This design was run with modified .lib files in place of the original ASAP7 PDK's. Gate delays, capacitances and power were changed (see the excerpt below), so these are not the results of the original ASAP7. The PDK's .lef, .gds and wire RC files are unchanged.

<file path="src/rtl/uart_rx_pkg.sv">
// Shared UART definitions: default line/clock rates and receiver FSM state encodings.
// Latency: n/a (definitions only).
// Backpressure: n/a.
package uart_rx_pkg;

    localparam int DEF_CLK_HZ       = 12_000_000;
    localparam int DEF_BIT_RATE     = 9_600;
    localparam int DEF_PAYLOAD_BITS = 8;

    typedef enum logic [2:0] {
        ST_IDLE    = 3'd0,
        ST_START   = 3'd1,
        ST_DATA    = 3'd2,
        ST_STOP    = 3'd3,
        ST_RECOVER = 3'd4
    } uart_rx_state_t;

endpackage

</file>
<file path="src/rtl/uart_rx_if.sv">
// Receiver-side bundle: serial line and enable in, framed payload and status pulses out.
// Latency: n/a (wiring only).
// Backpressure: none; result pulses are fire-and-forget, consumers must sample them.
interface uart_rx_if
    import uart_rx_pkg::*;
#(
    parameter int PAYLOAD_BITS = DEF_PAYLOAD_BITS
);
    logic                    uart_rxd;
    logic                    uart_rx_en;
    logic                    uart_rx_valid;
    logic [PAYLOAD_BITS-1:0] uart_rx_data;
    logic                    uart_rx_frame_err;
    logic                    uart_rx_break;
    logic                    uart_rx_busy;

    modport master (
        input  uart_rxd, uart_rx_en,
        output uart_rx_valid, uart_rx_data, uart_rx_frame_err, uart_rx_break, uart_rx_busy
    );

    modport slave (
        output uart_rxd, uart_rx_en,
        input  uart_rx_valid, uart_rx_data, uart_rx_frame_err, uart_rx_break, uart_rx_busy
    );
endinterface

</file>
<file path="src/rtl/sync_2ff.sv">
// Two-flop synchronizer for a single asynchronous bit, reset to a chosen level.
// Latency: 2 clock cycles.
// Backpressure: none.
module sync_2ff #(
    parameter logic RESET_VAL = 1'b1
) (
    input  logic clock,
    input  logic resetn,
    input  logic d,
    output logic q
);
    logic meta;

    always_ff @(posedge clock) begin
        if (!resetn) begin
            meta <= RESET_VAL;
            q    <= RESET_VAL;
        end else begin
            meta <= d;
            q    <= meta;
        end
    end
endmodule

</file>
<file path="src/rtl/uart_rx.sv">
// UART receiver: N data bits, 1 stop bit, mid-bit sampling, frame error / break detect.
// Latency: valid rises HALF_BIT + (PAYLOAD_BITS+1)*CYCLES_PER_BIT + 1 cycles after leaving IDLE.
// Backpressure: none; uart_rx_en only gates acceptance of new start edges.
module uart_rx
    import uart_rx_pkg::*;
#(
    parameter int CLK_HZ       = DEF_CLK_HZ,
    parameter int BIT_RATE     = DEF_BIT_RATE,
    parameter int PAYLOAD_BITS = DEF_PAYLOAD_BITS
) (
    input  logic      clock,
    input  logic      resetn,
    uart_rx_if.master rx
);
    localparam int CYCLES_PER_BIT = CLK_HZ / BIT_RATE;
    localparam int HALF_BIT       = CYCLES_PER_BIT / 2;
    localparam int CNT_W          = $clog2(CYCLES_PER_BIT + 1);
    localparam int IDX_W          = $clog2(PAYLOAD_BITS + 1);

    localparam logic [CNT_W-1:0] BIT_LAST  = CNT_W'(CYCLES_PER_BIT - 1);
    localparam logic [CNT_W-1:0] HALF_LAST = CNT_W'(HALF_BIT - 1);
    localparam logic [IDX_W-1:0] IDX_LAST  = IDX_W'(PAYLOAD_BITS - 1);

    uart_rx_state_t          state;
    logic [CNT_W-1:0]        cnt;
    logic [IDX_W-1:0]        idx;
    logic [PAYLOAD_BITS-1:0] shreg;
    logic [PAYLOAD_BITS-1:0] data_q;
    logic                    valid_pend;
    logic                    valid_q;
    logic                    ferr_q;
    logic                    brk_q;
    logic                    rxd_s;

    sync_2ff #(
        .RESET_VAL (1'b1)
    ) u_sync (
        .clock  (clock),
        .resetn (resetn),
        .d      (rx.uart_rxd),
        .q      (rxd_s)
    );

    always_ff @(posedge clock) begin
        if (!resetn) begin
            state      <= ST_IDLE;
            cnt        <= '0;
            idx        <= '0;
            shreg      <= '0;
            data_q     <= '0;
            valid_pend <= 1'b0;
            valid_q    <= 1'b0;
            ferr_q     <= 1'b0;
            brk_q      <= 1'b0;
        end else begin
            // Good frames publish data first and raise valid one cycle later.
            valid_q    <= valid_pend;
            valid_pend <= 1'b0;
            ferr_q     <= 1'b0;
            brk_q      <= 1'b0;
            case (state)
                ST_IDLE: begin
                    if (!rxd_s && rx.uart_rx_en) begin
                        state <= ST_START;
                        cnt   <= '0;
                    end
                end
                ST_START: begin
                    if (cnt == HALF_LAST) begin
                        cnt   <= '0;
                        idx   <= '0;
                        state <= rxd_s ? ST_IDLE : ST_DATA;
                    end else begin
                        cnt <= cnt + 1'b1;
                    end
                end
                ST_DATA: begin
                    if (cnt == BIT_LAST) begin
                        cnt   <= '0;
                        shreg <= {rxd_s, shreg[PAYLOAD_BITS-1:1]};
                        idx   <= idx + 1'b1;
                        if (idx == IDX_LAST) state <= ST_STOP;
                    end else begin
                        cnt <= cnt + 1'b1;
                    end
                end
                ST_STOP: begin
                    if (cnt == BIT_LAST) begin
                        cnt <= '0;
                        if (rxd_s) begin
                            data_q     <= shreg;
                            valid_pend <= 1'b1;
                            state      <= ST_IDLE;
                        end else begin
                            ferr_q <= 1'b1;
                            brk_q  <= (shreg == '0);
                            state  <= ST_RECOVER;
                        end
                    end else begin
                        cnt <= cnt + 1'b1;
                    end
                end
                ST_RECOVER: begin
                    // Any low sample restarts the full-bit idle requirement.
                    if (!rxd_s) begin
                        cnt <= '0;
                    end else if (cnt == BIT_LAST) begin
                        cnt   <= '0;
                        state <= ST_IDLE;
                    end else begin
                        cnt <= cnt + 1'b1;
                    end
                end
                default: state <= ST_IDLE;
            endcase
        end
    end

    assign rx.uart_rx_valid     = valid_q;
    assign rx.uart_rx_data      = data_q;
    assign rx.uart_rx_frame_err = ferr_q;
    assign rx.uart_rx_break     = brk_q;
    assign rx.uart_rx_busy      = (state != ST_IDLE);

endmodule

</file>
<file path="src/flat_wrapper.sv">
// flat-port wrapper written by rule: the top's interface ports become plain ports
module uart_rx_flat import uart_rx_pkg::*;
#(
    parameter int CLK_HZ       = DEF_CLK_HZ,
    parameter int BIT_RATE     = DEF_BIT_RATE,
    parameter int PAYLOAD_BITS = DEF_PAYLOAD_BITS
)
  (clock, resetn, rx_uart_rxd, rx_uart_rx_en, rx_uart_rx_valid, rx_uart_rx_data, rx_uart_rx_frame_err, rx_uart_rx_break, rx_uart_rx_busy);
  uart_rx_if #(.PAYLOAD_BITS(PAYLOAD_BITS)) rx_i ();
  input  logic clock;
  input  logic resetn;
  input wire logic [$bits(rx_i.uart_rxd)-1:0] rx_uart_rxd;
  input wire logic [$bits(rx_i.uart_rx_en)-1:0] rx_uart_rx_en;
  output wire logic [$bits(rx_i.uart_rx_valid)-1:0] rx_uart_rx_valid;
  output wire logic [$bits(rx_i.uart_rx_data)-1:0] rx_uart_rx_data;
  output wire logic [$bits(rx_i.uart_rx_frame_err)-1:0] rx_uart_rx_frame_err;
  output wire logic [$bits(rx_i.uart_rx_break)-1:0] rx_uart_rx_break;
  output wire logic [$bits(rx_i.uart_rx_busy)-1:0] rx_uart_rx_busy;
  assign rx_i.uart_rxd = rx_uart_rxd;
  assign rx_i.uart_rx_en = rx_uart_rx_en;
  assign rx_uart_rx_valid = rx_i.uart_rx_valid;
  assign rx_uart_rx_data = rx_i.uart_rx_data;
  assign rx_uart_rx_frame_err = rx_i.uart_rx_frame_err;
  assign rx_uart_rx_break = rx_i.uart_rx_break;
  assign rx_uart_rx_busy = rx_i.uart_rx_busy;
  uart_rx #(.CLK_HZ(CLK_HZ), .BIT_RATE(BIT_RATE), .PAYLOAD_BITS(PAYLOAD_BITS)) u_core (.clock(clock), .resetn(resetn), .rx(rx_i));
endmodule
</file>
<file path="config.mk">
export PLATFORM = asap7
export DESIGN_NAME = uart_rx_flat
export DESIGN_NICKNAME = d
export VERILOG_FILES = /design/src/rtl/uart_rx_pkg.sv /design/src/rtl/uart_rx_if.sv /design/src/rtl/sync_2ff.sv /design/src/rtl/uart_rx.sv /design/src/flat_wrapper.sv
export SDC_FILE = /design/constraint.sdc
export NUM_CORES = 1
export LEC_CHECK = 0
export BUFFER_PORTS_ARGS = -buffer_cell BUFx2_ASAP7_75t_R
export CORE_UTILIZATION = 30
export CORNER = TC
export CTS_CLUSTER_SIZE = 14
export DETAILED_ROUTE_END_ITERATION = 10
export PLACE_DENSITY = 0.45
export SLEW_MARGIN = 20
export SYNTH_ARGS = -nofsm -noshare
export SYNTH_HDL_FRONTEND = slang
export SYNTH_SLANG_ARGS = --single-unit
export TC_NLDM_LIB_FILES = /design/modified/asap7sc7p5t_AO_RVT_TT_nldm_211120.lib /design/modified/asap7sc7p5t_INVBUF_RVT_TT_nldm_220122.lib /design/modified/asap7sc7p5t_OA_RVT_TT_nldm_211120.lib /design/modified/asap7sc7p5t_SIMPLE_RVT_TT_nldm_211120.lib /design/modified/asap7sc7p5t_SEQ_RVT_TT_nldm_220123.lib
</file>
<file path="constraint.sdc">
# times in ps, capacitances in fF
create_clock -name clock -period 710 [get_ports clock]
set_input_delay 213 -clock clock [delete_from_list [all_inputs] [get_ports clock]]
set_output_delay 213 -clock clock [all_outputs]
set_load 1 [all_outputs]
</file>
<file path="asap7_excerpts/config.mk">
# From asap7/config.mk (excerpt)
# A value set with ?= is a default, which the design's own settings replace.
export DONT_USE_CELLS          = *x1p*_ASAP7* *xp*_ASAP7*
export DONT_USE_CELLS          += SDF* ICG*
export IO_PLACER_H             ?= M4
export IO_PLACER_V             ?= M5
export PLACE_DENSITY ?= 0.60
export MIN_ROUTING_LAYER       ?= M2
export MIN_CLK_ROUTING_LAYER   ?= M4
export MAX_ROUTING_LAYER       ?= M7
</file>
<file path="asap7_excerpts/tech.lef">
# From asap7/lef/asap7_tech_1x_201209.lef (excerpt)
LAYER M1
  TYPE ROUTING ;
  DIRECTION VERTICAL ;
  PITCH 0.036 ;
  WIDTH 0.018 ;
END M1
LAYER M2
  TYPE ROUTING ;
  DIRECTION HORIZONTAL ;
  WIDTH 0.018 ;
  PITCH 0.045 0.036 ;
END M2
LAYER M3
  TYPE ROUTING ;
  DIRECTION VERTICAL ;
  PITCH 0.036 ;
  WIDTH 0.018 ;
END M3
LAYER M4
  TYPE ROUTING ;
  DIRECTION HORIZONTAL ;
  PITCH 0.048 ;
  WIDTH 0.024 ;
END M4
LAYER M5
  TYPE ROUTING ;
  DIRECTION VERTICAL ;
  PITCH 0.048 ;
  WIDTH 0.024 ;
END M5
LAYER M6
  TYPE ROUTING ;
  DIRECTION HORIZONTAL ;
  PITCH 0.064 ;
  WIDTH 0.032 ;
END M6
LAYER M7
  TYPE ROUTING ;
  DIRECTION VERTICAL ;
  PITCH 0.064 ;
  WIDTH 0.032 ;
  TYPE ROUTING ;
  DIRECTION VERTICAL ;
END M7
# From asap7/lef/asap7sc7p5t_28_R_1x_220121a.lef (excerpt)
SITE asap7sc7p5t
  CLASS CORE ;
  SIZE 0.054 BY 0.270 ;
END asap7sc7p5t
</file>
<file path="asap7_excerpts/setRC.tcl">
# From asap7/setRC.tcl (excerpt)
# kohm/um and fF/um, for estimates until the routed wires are extracted.
set_layer_rc -layer M2 -resistance 4.62311E-02 -capacitance 1.84542E-01
set_layer_rc -layer M3 -resistance 3.63251E-02 -capacitance 1.53955E-01
set_layer_rc -layer M4 -resistance 2.03083E-02 -capacitance 1.89434E-01
set_layer_rc -layer M5 -resistance 1.93005E-02 -capacitance 1.71593E-01
set_layer_rc -layer M6 -resistance 1.18619E-02 -capacitance 1.76146E-01
set_layer_rc -layer M7 -resistance 1.25311E-02 -capacitance 1.47030E-01
set_wire_rc -signal -resistance 3.23151E-02 -capacitance 1.73323E-01
set_wire_rc -clock -resistance 5.13971E-02 -capacitance 1.44549E-01
</file>
<file path="asap7_excerpts/modified/cells.lib">
/* Modified .lib (not the original ASAP7 values) */
/* An excerpt, not the whole library; the values are the modified ones that the flow read. It holds,
   for a selection of cell families, the type with the most instances after synthesis (run 1). It
   also covers part of the worst setup path after synthesis (run 1). Delay tables are given for some
   arcs of that path, cut to the rows and columns near its slews and loads. Of an arc's conditions,
   only those that set its delay on the path are kept. The other tables are samples, cut to their
   first index points. All files have the units and conditions of the first. Everything else is left
   out. */
/* /design/modified/asap7sc7p5t_AO_RVT_TT_nldm_211120.lib (modified) */
library (asap7sc7p5t_AO_RVT_TT_nldm_211120) {
  delay_model : table_lookup;
  capacitive_load_unit (1,ff);
  leakage_power_unit : "1pW";
  time_unit : "1ps";
  voltage_unit : "1V";
  nom_voltage : 0.7;
  lu_table_template (delay_template_7x7_x1) {
    variable_1 : input_net_transition;
    variable_2 : total_output_net_capacitance;
  }
  cell (AO211x2_ASAP7_75t_R) {
    area : 0.23328;
    pin (Y) {
      direction : output;
      function : "(A1 * A2) + (B) + (C)";
      max_capacitance : 92.16;
      timing () {
        related_pin : "A2";
        timing_sense : positive_unate;
        timing_type : combinational;
        cell_fall (delay_template_7x7_x1) {
          index_1 ("10, 20, 40");
          index_2 ("1.44, 2.88, 5.76");
          values ( \
            "31.804, 36.172, 43.3871", \
            "34.5614, 38.9224, 46.1446", \
            "39.05, 43.481, 50.6677" \
          );
        }
      }
    }
    pin (A1) {
      direction : input;
      capacitance : 1.13986;
      rise_capacitance : 1.12105;
      fall_capacitance : 1.13986;
    }
    pin (A2) {
      direction : input;
      capacitance : 1.07401;
      rise_capacitance : 1.06444;
      fall_capacitance : 1.07401;
    }
    pin (B) {
      direction : input;
      capacitance : 1.03337;
      rise_capacitance : 1.01611;
      fall_capacitance : 1.03337;
    }
    pin (C) {
      direction : input;
      capacitance : 1.08343;
      rise_capacitance : 1.08343;
      fall_capacitance : 1.08114;
    }
  }
  cell (AO21x1_ASAP7_75t_R) {
    area : 0.08748;
    leakage_power () {
      value : 114.053;
    }
    pin (Y) {
      direction : output;
      function : "(A1 * A2) + (B)";
      max_capacitance : 46.08;
    }
    pin (A1) {
      direction : input;
      capacitance : 0.700592;
      rise_capacitance : 0.700592;
      fall_capacitance : 0.689824;
    }
    pin (A2) {
      direction : input;
      capacitance : 0.718225;
      rise_capacitance : 0.718225;
      fall_capacitance : 0.717709;
    }
    pin (B) {
      direction : input;
      capacitance : 0.719129;
      rise_capacitance : 0.711283;
      fall_capacitance : 0.719129;
    }
  }
}
/* /design/modified/asap7sc7p5t_INVBUF_RVT_TT_nldm_220122.lib (modified) */
library (asap7sc7p5t_INVBUF_RVT_TT_nldm_211120) {
  lu_table_template (delay_template_7x7_x1) {
    variable_1 : input_net_transition;
    variable_2 : total_output_net_capacitance;
  }
  power_lut_template (power_template_7x7_x1) {
    variable_1 : input_transition_time;
    variable_2 : total_output_net_capacitance;
  }
  cell (BUFx2_ASAP7_75t_R) {
    area : 0.0729;
    leakage_power () {
      value : 75.0343;
    }
    pin (Y) {
      direction : output;
      function : "A";
      max_capacitance : 92.16;
      timing () {
        related_pin : "A";
        timing_sense : positive_unate;
        timing_type : combinational;
        cell_rise (delay_template_7x7_x1) {
          index_1 ("5, 10");
          index_2 ("1.44, 2.88, 5.76");
          values ( \
            "16.7963, 20.0848, 26.0107", \
            "18.5594, 21.7788, 27.8133" \
          );
        }
      }
      internal_power () {
        related_pin : "A";
        rise_power (power_template_7x7_x1) {
          index_1 ("5, 10, 20");
          index_2 ("1.44, 2.88");
          values ( \
            "0.173793, 0.182104", \
            "0.170148, 0.177769", \
            "0.162561, 0.167426" \
          );
        }
      }
    }
    pin (A) {
      direction : input;
      capacitance : 0.699905;
      rise_capacitance : 0.699905;
      fall_capacitance : 0.699841;
    }
  }
  cell (INVx1_ASAP7_75t_R) {
    area : 0.04374;
    leakage_power () {
      value : 28.6489;
    }
    pin (Y) {
      direction : output;
      function : "!A";
      max_capacitance : 46.08;
      timing () {
        related_pin : "A";
        timing_sense : negative_unate;
        timing_type : combinational;
        cell_rise (delay_template_7x7_x1) {
          index_1 ("5, 10, 20");
          index_2 ("0.72, 1.44");
          values ( \
            "7.59787, 10.8254", \
            "9.5693, 12.7775", \
            "12.7525, 16.7955" \
          );
        }
      }
    }
    pin (A) {
      direction : input;
      capacitance : 0.595131;
      rise_capacitance : 0.595131;
      fall_capacitance : 0.594861;
    }
  }
}
/* /design/modified/asap7sc7p5t_OA_RVT_TT_nldm_211120.lib (modified) */
library (asap7sc7p5t_OA_RVT_TT_nldm_211120) {
  lu_table_template (delay_template_7x7_x1) {
    variable_1 : input_net_transition;
    variable_2 : total_output_net_capacitance;
  }
  power_lut_template (power_template_7x7_x1) {
    variable_1 : input_transition_time;
    variable_2 : total_output_net_capacitance;
  }
  cell (OA211x2_ASAP7_75t_R) {
    area : 0.11664;
    leakage_power () {
      value : 166.368;
    }
    pin (Y) {
      direction : output;
      function : "(A1 * B * C) + (A2 * B * C)";
      max_capacitance : 92.16;
      timing () {
        related_pin : "A1";
        timing_sense : positive_unate;
        timing_type : combinational;
        cell_rise (delay_template_7x7_x1) {
          index_1 ("5, 10");
          index_2 ("1.44, 2.88");
          values ( \
            "38.2923, 44.3864", \
            "40.3433, 46.4449" \
          );
        }
      }
      internal_power () {
        related_pin : "C";
        when : "(!A1 * A2 * B)";
        rise_power (power_template_7x7_x1) {
          index_1 ("5, 10, 20");
          index_2 ("1.44, 2.88, 5.76");
          values ( \
            "0.193398, 0.199751, 0.207867", \
            "0.191372, 0.197868, 0.206542", \
            "0.18993, 0.195927, 0.20408" \
          );
        }
      }
    }
    pin (A1) {
      direction : input;
      capacitance : 0.42464;
      rise_capacitance : 0.420317;
      fall_capacitance : 0.42464;
    }
    pin (A2) {
      direction : input;
      capacitance : 0.44971;
      rise_capacitance : 0.449486;
      fall_capacitance : 0.44971;
    }
    pin (B) {
      direction : input;
      capacitance : 0.342616;
      rise_capacitance : 0.342616;
      fall_capacitance : 0.337168;
    }
    pin (C) {
      direction : input;
      capacitance : 0.351875;
      rise_capacitance : 0.351875;
      fall_capacitance : 0.344395;
    }
  }
}
/* /design/modified/asap7sc7p5t_SIMPLE_RVT_TT_nldm_211120.lib (modified) */
library (asap7sc7p5t_SIMPLE_RVT_TT_nldm_211120) {
  lu_table_template (delay_template_7x7_x1) {
    variable_1 : input_net_transition;
    variable_2 : total_output_net_capacitance;
  }
  cell (AND2x2_ASAP7_75t_R) {
    area : 0.08748;
    pin (Y) {
      direction : output;
      function : "(A * B)";
      max_capacitance : 92.16;
      timing () {
        related_pin : "B";
        timing_sense : positive_unate;
        timing_type : combinational;
        cell_rise (delay_template_7x7_x1) {
          index_1 ("20, 40");
          index_2 ("1.44, 2.88, 5.76");
          values ( \
            "26.74, 30.7125, 37.6934", \
            "32.396, 36.4656, 43.5269" \
          );
        }
      }
    }
    pin (A) {
      direction : input;
      capacitance : 0.565491;
      rise_capacitance : 0.565491;
      fall_capacitance : 0.550021;
    }
    pin (B) {
      direction : input;
      capacitance : 0.615797;
      rise_capacitance : 0.615449;
      fall_capacitance : 0.615797;
    }
  }
  cell (AND3x1_ASAP7_75t_R) {
    area : 0.08748;
    leakage_power () {
      value : 98.7448;
    }
    pin (Y) {
      direction : output;
      function : "(A * B * C)";
      max_capacitance : 46.08;
    }
    pin (A) {
      direction : input;
      capacitance : 0.690013;
      rise_capacitance : 0.689249;
      fall_capacitance : 0.690013;
    }
    pin (B) {
      direction : input;
      capacitance : 0.647028;
      rise_capacitance : 0.647028;
      fall_capacitance : 0.633088;
    }
    pin (C) {
      direction : input;
      capacitance : 0.646179;
      rise_capacitance : 0.646179;
      fall_capacitance : 0.630954;
    }
  }
  cell (NAND2x1_ASAP7_75t_R) {
    area : 0.08748;
    leakage_power () {
      value : 58.3907;
    }
    pin (Y) {
      direction : output;
      function : "(!A) + (!B)";
      max_capacitance : 46.08;
      timing () {
        related_pin : "B";
        timing_sense : negative_unate;
        timing_type : combinational;
        cell_fall (delay_template_7x7_x1) {
          index_1 ("5, 10");
          index_2 ("2.88, 5.76");
          values ( \
            "15.5137, 25.4894", \
            "17.4415, 27.4663" \
          );
        }
      }
    }
    pin (A) {
      direction : input;
      capacitance : 1.23773;
      rise_capacitance : 1.23773;
      fall_capacitance : 1.19246;
    }
    pin (B) {
      direction : input;
      capacitance : 1.23791;
      rise_capacitance : 1.23605;
      fall_capacitance : 1.23791;
    }
  }
  cell (NOR2x1_ASAP7_75t_R) {
    area : 0.08748;
    leakage_power () {
      value : 55.8027;
    }
    pin (Y) {
      direction : output;
      function : "(!A * !B)";
      max_capacitance : 46.08;
      timing () {
        related_pin : "A";
        timing_sense : negative_unate;
        timing_type : combinational;
        cell_rise (delay_template_7x7_x1) {
          index_1 ("5, 10");
          index_2 ("0.72, 1.44");
          values ( \
            "8.26157, 10.759", \
            "9.60001, 12.1172" \
          );
        }
      }
    }
    pin (A) {
      direction : input;
      capacitance : 1.15156;
      rise_capacitance : 1.1083;
      fall_capacitance : 1.15156;
    }
    pin (B) {
      direction : input;
      capacitance : 1.16976;
      rise_capacitance : 1.16976;
      fall_capacitance : 1.16692;
    }
  }
  cell (OR4x1_ASAP7_75t_R) {
    area : 0.10206;
    leakage_power () {
      value : 89.7152;
    }
    pin (Y) {
      direction : output;
      function : "(A) + (B) + (C) + (D)";
      max_capacitance : 46.08;
      timing () {
        related_pin : "D";
        timing_sense : positive_unate;
        timing_type : combinational;
        cell_fall (delay_template_7x7_x1) {
          index_1 ("10, 20, 40, 80");
          index_2 ("1.44, 2.88, 5.76");
          values ( \
            "41.7428, 48.3407, 59.393", \
            "43.6281, 50.2253, 61.2706", \
            "47.0284, 53.5922, 64.6341", \
            "52.0525, 58.8766, 70.0989" \
          );
        }
      }
    }
    pin (A) {
      direction : input;
      capacitance : 0.572328;
      rise_capacitance : 0.572328;
      fall_capacitance : 0.568798;
    }
    pin (B) {
      direction : input;
      capacitance : 0.529781;
      rise_capacitance : 0.519431;
      fall_capacitance : 0.529781;
    }
    pin (C) {
      direction : input;
      capacitance : 0.525866;
      rise_capacitance : 0.515548;
      fall_capacitance : 0.525866;
    }
    pin (D) {
      direction : input;
      capacitance : 0.544543;
      rise_capacitance : 0.5326;
      fall_capacitance : 0.544543;
    }
  }
  cell (XNOR2x1_ASAP7_75t_R) {
    area : 0.17496;
    pin (Y) {
      direction : output;
      function : "(A * B) + (!A * !B)";
      max_capacitance : 46.08;
      timing () {
        related_pin : "B";
        timing_sense : negative_unate;
        timing_type : combinational;
        when : "!A";
        cell_rise (delay_template_7x7_x1) {
          index_1 ("10, 20, 40");
          index_2 ("0.72, 1.44");
          values ( \
            "16.9091, 21.2096", \
            "20.5406, 25.1351", \
            "25.792, 31.249" \
          );
        }
      }
    }
    pin (A) {
      direction : input;
      capacitance : 1.33721;
      rise_capacitance : 1.308;
      fall_capacitance : 1.33721;
    }
    pin (B) {
      direction : input;
      capacitance : 1.33439;
      rise_capacitance : 1.32479;
      fall_capacitance : 1.33439;
    }
  }
  cell (XNOR2x2_ASAP7_75t_R) {
    area : 0.16038;
    leakage_power () {
      value : 241.268;
    }
    pin (Y) {
      direction : output;
      function : "(A * B) + (!A * !B)";
      max_capacitance : 92.16;
    }
    pin (A) {
      direction : input;
      capacitance : 0.855936;
      rise_capacitance : 0.852186;
      fall_capacitance : 0.855936;
    }
    pin (B) {
      direction : input;
      capacitance : 0.827506;
      rise_capacitance : 0.827506;
      fall_capacitance : 0.735478;
    }
  }
}
/* /design/modified/asap7sc7p5t_SEQ_RVT_TT_nldm_220123.lib (modified) */
library (asap7sc7p5t_SEQ_RVT_TT_nldm_220123) {
  lu_table_template (delay_template_7x7) {
    variable_1 : input_net_transition;
    variable_2 : total_output_net_capacitance;
  }
  power_lut_template (passive_power_template_7x1) {
    variable_1 : input_transition_time;
  }
  cell (DFFHQNx1_ASAP7_75t_R) {
    area : 0.2916;
    leakage_power () {
      value : 137.842;
    }
    pin (QN) {
      direction : output;
      function : "IQN";
      max_capacitance : 46.08;
      timing () {
        related_pin : "CLK";
        timing_sense : non_unate;
        timing_type : rising_edge;
        cell_rise (delay_template_7x7) {
          index_1 ("5, 10, 20");
          index_2 ("0.72, 1.44, 2.88");
          values ( \
            "58.607, 64.6981, 74.6186", \
            "60.7641, 66.8621, 76.7848", \
            "64.837, 70.9368, 80.8582" \
          );
        }
      }
    }
    pin (CLK) {
      direction : input;
      capacitance : 0.427262;
      rise_capacitance : 0.42702;
      fall_capacitance : 0.427262;
      internal_power () {
        when : "(!D * !QN)";
        fall_power (passive_power_template_7x1) {
          index_1 ("5, 10");
          values ( \
            "0.70582, 0.701598" \
          );
        }
      }
    }
    pin (D) {
      direction : input;
      capacitance : 0.50294;
      rise_capacitance : 0.50294;
      fall_capacitance : 0.500135;
    }
    ff (IQN,IQNN) {
      clocked_on : "CLK";
      next_state : "!D";
    }
  }
}
</file>
Results with the modified .lib:
Use of the excerpt's cells after synthesis (run 1)

Instances and area:

| cell type        | count | total area (µm²) |
|---|---|---|
| DFFHQNx1         | 40    | 11.664 |
| INVx1            | 37    | 1.618 |
| BUFx2            | 23    | 1.677 |
| OA211x2          | 22    | 2.566 |
| NAND2x1          | 16    | 1.400 |
| AND3x1           | 14    | 1.225 |
| AO21x1           | 14    | 1.225 |
| AND2x2           | 9     | 0.787 |
| OR4x1            | 6     | 0.612 |
| NOR2x1           | 6     | 0.525 |
| XNOR2x2          | 5     | 0.802 |
| AO211x2          | 1     | 0.233 |
| XNOR2x1          | 1     | 0.175 |
| other types (20) | 39    | 4.636 |
| all cells        | 233   | 29.145 |

Slew, load and delay along the worst setup path after synthesis (run 1)

No wires, ideal clock.

Path kind: input to register
Arrival at the input port: 213.0 ps

Arcs:

| cell type | pins    | transitions  | input transition (ps) | load capacitance (fF) | cell delay (ps) | output arrival (ps) |
|---|---|---|---|---|---|---|
| NAND2x1   | B -> Y  | rise -> fall | 0.0                   | 3.03                  | 14.1            | 227.1 |
| AO211x2   | A2 -> Y | fall -> fall | 37.7                  | 2.91                  | 43.0            | 270.1 |
| OR4x1     | D -> Y  | fall -> fall | 20.2                  | 3.08                  | 51.0            | 321.2 |
| OR4x1     | D -> Y  | fall -> fall | 30.5                  | 1.97                  | 47.8            | 369.0 |
| XNOR2x1   | B -> Y  | fall -> rise | 23.0                  | 0.62                  | 20.6            | 389.6 |
| AND2x2    | B -> Y  | rise -> rise | 24.3                  | 0.50                  | 25.4            | 415.0 |

Arrival: 415.0 ps
Required time: 686.7 ps
Slack: 271.7 ps

Results with the modified .lib:
==> impl_metrics.yaml, run 1 <==
sta:
  hold_viol_final: 0
  fin_tns_setup_ps: 0
  relSlewSlack_pct: 47.6
  setup_ws_ps: 212
  drv_slew: 0
  report.final.setup_viol: 0
  fin_crit_sh_pct: 70.2
  tightest_slew_ps: 168
  worst_clock_skew_ps: 5.57
  fmax_mhz: 2010
  fin_crit_ps: 498
  rsz0062_at_grt: "no"
drt:
  drt_first_pass_iters: 3
  totalWireLength_um: 457
  m3_wirelength_um: 207
  wl_m2_um: 210
  drc: 0
  wl_m4_um: 23
  drtIter0Drc: 27
  num_vias: 1778
  wl_per_cell_um: 1.52
  via_per_inst: 5.93
  antenna_left: 0
placement:
  gp_congestion: 0.534
  portBuffers: 15
  dp_slack_ps: 241
  dp_hpwl_um: 314
hold_path:
  min_path_type: "register to register"
clocking:
  numCtsBuffers: 5
  cts_hold_buf: 0
  clk_pin_slew_worst_paths_ps: 40
  clk_latency_ps: 56
  cts_setup_buffers: 0
  cts_tree: "built"
  cts_root_buf: "BUFx2"
  cts.sinks: 40
  postCtsResizedCells: 0
  cts_max_level: 2
  cts_buffer_depth: 2
critical_path:
  crit_family: "flip-flops"
  slowest_stage: "DFFHQNx1"
  crit_path_max_incr_delay_ps: 126
  path_cells: "AND3x2, INVx1, BUFx2"
  critPathLaunchType: "register"
  crit_arrival_ps: 285
  cp.required_ps: 497
  ff2ff_setup_slack_ps: 272
  worst-path-buf-inv: 2
  crit_type: "register to output port"
  worstPathMaxFanout: 10
  end_kind: "output port"
global_routing:
  grt_overflow: 0
  grt_pass1_wl_um: 762
  grt_max_degree: 27
  grtUsageTotal_pct: 4.24
  grt_pass1_vias: 1661
floorplanning:
  rows: 36
  initial_core_util_pct: 30.5
  die_w_um: 11.9
  ios: 16
  core_area_sq_um: 95.5
  chipHeight_um: 11.9
  dieArea_sq_um: 141
synth:
  synth_top_flop_cell: "DFFHQNx1"
  synth_async_sr_flop_share_pct: 0
  synth_commonest_cells: "DFFHQNx1 (40), INVx1 (37), BUFx2 (23)"
  post-synth-top-area-cell: "DFFHQNx1"
  syn_avg_cell_area_sq_um: 0.125
  yosys_warnings: 1
  synth_most_common_cell: "DFFHQNx1"
  netlist_instances: 233
  synth_top_area_share_pct: 40.0
  syn_area_sq_um: 29.1
  yosysSeqAreaShare_pct: 40.0
  synth_seq_cells: 40
  syn-num-nets: 237
  synth.distinct_cells: 33
  synth_area_leaders: "DFFHQNx1 (40%), OA211x2 (8.8%), BUFx2 (5.8%)"
job:
  cap_violations: 0
pwr:
  power_density_mw_per_mm2: 5070
  p_leak_nw: 22.7
  ir_drop_mv: 0.875
layout:
  n_antenna_cell: 0
  syn_to_final_growth_pct: 6.00
  drive_above_1_share_pct: 32.9
  fin_nets: 231
status:
  status: "complete, no violations"
## per-layer routing
layer	GRT usage, %	vias up	share of wire (%)
M5	1.69	0	3.3
M3	7.78	52	45
M4	1.25	17	5.0
M6	0	0	0
M7	0	-	0
M2	10.1	958	46
M1	-	751	-
## registers in the layout, summed over array words and instances, names as in the netlist
| signal | flops |
|---|---|
| u_core.u_sync.q | 1 |
| u_core.cnt | 11 |
| u_core.u_sync.meta | 1 |
| u_core.idx | 4 |
| u_core.rx.uart_rx_break | 1 |
| u_core.rx.uart_rx_data | 8 |
| u_core.rx.uart_rx_frame_err | 1 |
| u_core.valid_pend | 1 |
| u_core.rx.uart_rx_valid | 1 |
| u_core.state | 3 |
| u_core.shreg | 8 |
## cell type report
class / count / area [sq um]
clock inverter: 2 / 0.160
multi-input combinational: 126 / 13.4
sequential: 40 / 11.7
tap: 72 / 2.10
inverter: 39 / 1.76
timing repair buffer: 15 / 1.09
fill: 482 / 64.6
clock buffer: 6 / 0.685
## worst reg2reg max path: stages, from the launching register on
cell      delay, ps
DFFHQNx1         92
INVx1            29
AND3x1           58
AND3x1           84
NAND2x1          65
OA211x2          71
AOI211x1         20
## per-stage QoR
step                instance area, sq um  hold slack, ps  util (%)  total power (W)  cells
global placement                    30.0            59.8      31.5         0.000118    292
detailed placement                  30.0            59.3      31.5         0.000118    292
CTS                                 30.9            58.3      32.3         0.000158    300
floorplan                           29.1            58.3         -         0.000116    233
finish                              30.9            57.7      32.3         0.000157    300
global route                        30.9            60.7      32.3         0.000161    300
## final timing paths
| kind | cells past startpoint | to | start |
|---|---|---|---|
| worst min register to register | 1 | u_core.rx.uart_rx_valid | u_core.valid_pend |
| worst max register to register | 6 | u_core.idx[3] | u_core.cnt[0] |
| worst max-delay path | 3 | rx_uart_rx_busy | u_core.state[2] |
| worst min-delay path | 1 | u_core.rx.uart_rx_valid | u_core.valid_pend |
## logic make-up after synthesis
logic type | share of synthesized area (%)
simple gates | 22.3
flops | 40.0
compound gates | 20.5
xor+xnor | 3.35
buf+inv | 13.9
## report_power, final
part | internal [W] | switching [W]
Combinational | 0.0000122 | 0.0000136
Clock | 0.0000185 | 0.0000238
Sequential | 0.0000849 | 0.00000372
Total | 0.000116 | 0.0000412
## placed cells by master, fill, tap and decap left out, drive strengths merged, types with 3 or more instances in the layout
master  instances
OR4             6
NAND2          16
INV            41
BUF            21
OR2             3
AND3           15
DFFHQN         40
AND2            9
OA211          22
OA21            5
AND4            8
XNOR2           6
NOR2            6
AO21           14
Note: power is estimated with default switching activity, not from simulation.
==> run 2, diff against run 1 <==
==> constraint.sdc (replaced) <==
# times in ps, capacitances in fF
create_clock -name clock -period 470 [get_ports clock]
set_input_delay 141 -clock clock [delete_from_list [all_inputs] [get_ports clock]]
set_output_delay 141 -clock clock [all_outputs]
set_load 1 [all_outputs]
Results with the modified .lib:
==> run 2 against run 1 <==
Critical path depth unchanged. Sequential share of layout area is 0.11 points lower. Total power grew 45%. First-iteration DRC count grew 110%. Flip-flop and latch count unchanged. Combinational power increased by 54%. Global-route usage grew 0.17 points. Worst hold slack worse by 0.58 ps. Clock-buffer cell count rose by 1. Wire length up 2.0%. Cell count grew 1.0%.
==> impl_metrics.yaml, run 2 (synthesized netlist as in run 1, its figures left out) <==
pwr:
  finalPower_w: 0.000227
  ir_drop_mv: 1.52
  power_density_mw_per_mm2: 7330
  p_leak_nw: 22.9
placement:
  gp_congestion: 0.528
  place_inst: 295
  dp_hpwl_um: 325
  place_area_sq_um: 30.3
  portBuffers: 15
drt:
  wl_per_cell_um: 1.54
  via_per_inst: 5.94
  drt_first_pass_iters: 4
  drtIter0Drc: 56
  num_vias: 1800
  antenna_left: 0
  totalWireLength_um: 466
  drc: 0
sta:
  hold_viol_final: 0
  fin_tns_setup_ps: 0
  drv_slew: 0
  report.final.setup_viol: 0
  tightest_slew_ps: 160
  fin_crit_ps: 426
  worst_clock_skew_ps: 4.92
  rsz0062_at_grt: "no"
  fmax_mhz: 2350
  fin_crit_sh_pct: 90.6
  relSlewSlack_pct: 49.9
clocking:
  cts_root_buf: "BUFx2"
  cts_max_level: 2
  clk_latency_ps: 54
  numCtsBuffers: 5
  cts_buffer_depth: 2
  cts_tree: "built"
  cts_hold_buf: 0
  clk_pin_slew_worst_paths_ps: 35
  postCtsResizedCells: 0
  cts_setup_buffers: 0
  cts.sinks: 40
global_routing:
  grtUsageTotal_pct: 4.40
  grt_pass1_vias: 1755
  grt_pass1_wl_um: 800
  grt_overflow: 0
  grt_max_degree: 27
floorplanning:
  rows: 36
  ios: 16
  die_w_um: 11.9
  chipHeight_um: 11.9
  dieArea_sq_um: 141
  core_area_sq_um: 95.5
  initial_core_util_pct: 30.5
hold_path:
  holdPathEnd: "u_core.rx.uart_rx_valid"
  min_path_type: "register to register"
  min_from: "u_core.valid_pend"
  hold_depth: 1
layout:
  largest_reg_flops: 11
  design_area_sq_um: 31.0
  utilization_pct: 32.4
  fin_nets: 234
  regMostFlops: "u_core.cnt"
  num-fill-cells: 470
  instances_no_fill: 303
  final_common_cell: "DFFHQNx1"
  syn_to_final_growth_pct: 6.30
  final_cell_mix: "DFFHQNx1 (40), INVx1 (37), OA211x2 (22), BUFx2 (20), NAND2x1 (16)"
  drive_above_1_share_pct: 33.8
  n_antenna_cell: 0
critical_path:
  crit_arrival_ps: 285
  r2r_cells: 6
  r2r_start: "u_core.state[2]"
  cp.required_ps: 329
  reg2reg_to: "u_core.idx[3]"
  crit_type: "register to output port"
  ff2ff_setup_slack_ps: 67
  critPathLaunchType: "register"
  worstPathMaxFanout: 10
  end_kind: "output port"
status:
  status: "complete, no violations"
job:
  cap_violations: 0
==> run 2: changes by cell type in the layout (fill, tap and decap cells not counted) <==
cell / delta
INVx4: -1
BUFx5: +2
BUFx16f: -1
BUFx3: +3
==> run 2: metal layers <==
metal  share of wire, %  GRT usage [%]  vias up  wire length [um]
M3                   45           8.27       58               209
M2                   47           10.5      968               219
M5                  3.0           1.63        0                14
M6                    0              0        0                 0
M1                    -              -      757                 -
M7                    0              0        -                 0
M4                  4.7           1.22       17                22
==> run 2: report_power, final <==
group	total, W	internal, W	switching (W)
sequential	0.000134	0.000128	0.00000567
clock	0.0000532	0.0000214	0.0000317
combinational	0.0000398	0.0000188	0.0000210
total	0.000227	0.000169	0.0000584
==> run 2: final cells by class <==
| cell class | instances | area (sq um) | area share (%) |
|---|---|---|---|
| multi-input cells | 126 | 13.4 | 43.3 |
| flip-flops and latches | 40 | 11.7 | 37.6 |
| well taps | 72 | 2.10 | 6.78 |
| inverters | 39 | 1.76 | 5.69 |
| repair buffers | 18 | 1.36 | 4.38 |
| clock buffers | 7 | 0.598 | 1.93 |
| clock inverters | 1 | 0.0729 | 0.235 |
==> run 2: critical path: stages, from the launching register on <==
cell and delay, ps:
DFFHQNx1 126, AND3x2 68, INVx1 14, BUFx2 21
==> run 2: worst max path at each step <==
stage	startpoint	to	slack, ps
final	u_core.state[2]	rx_uart_rx_busy	44
after floorplan	rx_uart_rx_en	u_core.cnt[10]	104
after global placement	rx_uart_rx_en	u_core.cnt[10]	70
after detailed placement	u_core.cnt[0]	u_core.rx.uart_rx_data[7]	72
after CTS	u_core.state[2]	rx_uart_rx_busy	44
after global routing	u_core.state[2]	rx_uart_rx_busy	34
==> run 2: through the flow <==
stage          worst slack [ps]  hold slack (ps)
3_3_place_gp               70.4             59.6
5_1_grt                    34.4             58.7
3_5_place_dp               71.8             59.6
6_report                   44.4             57.2
2_1_floorplan               104             58.3
4_1_cts                    43.5             58.2
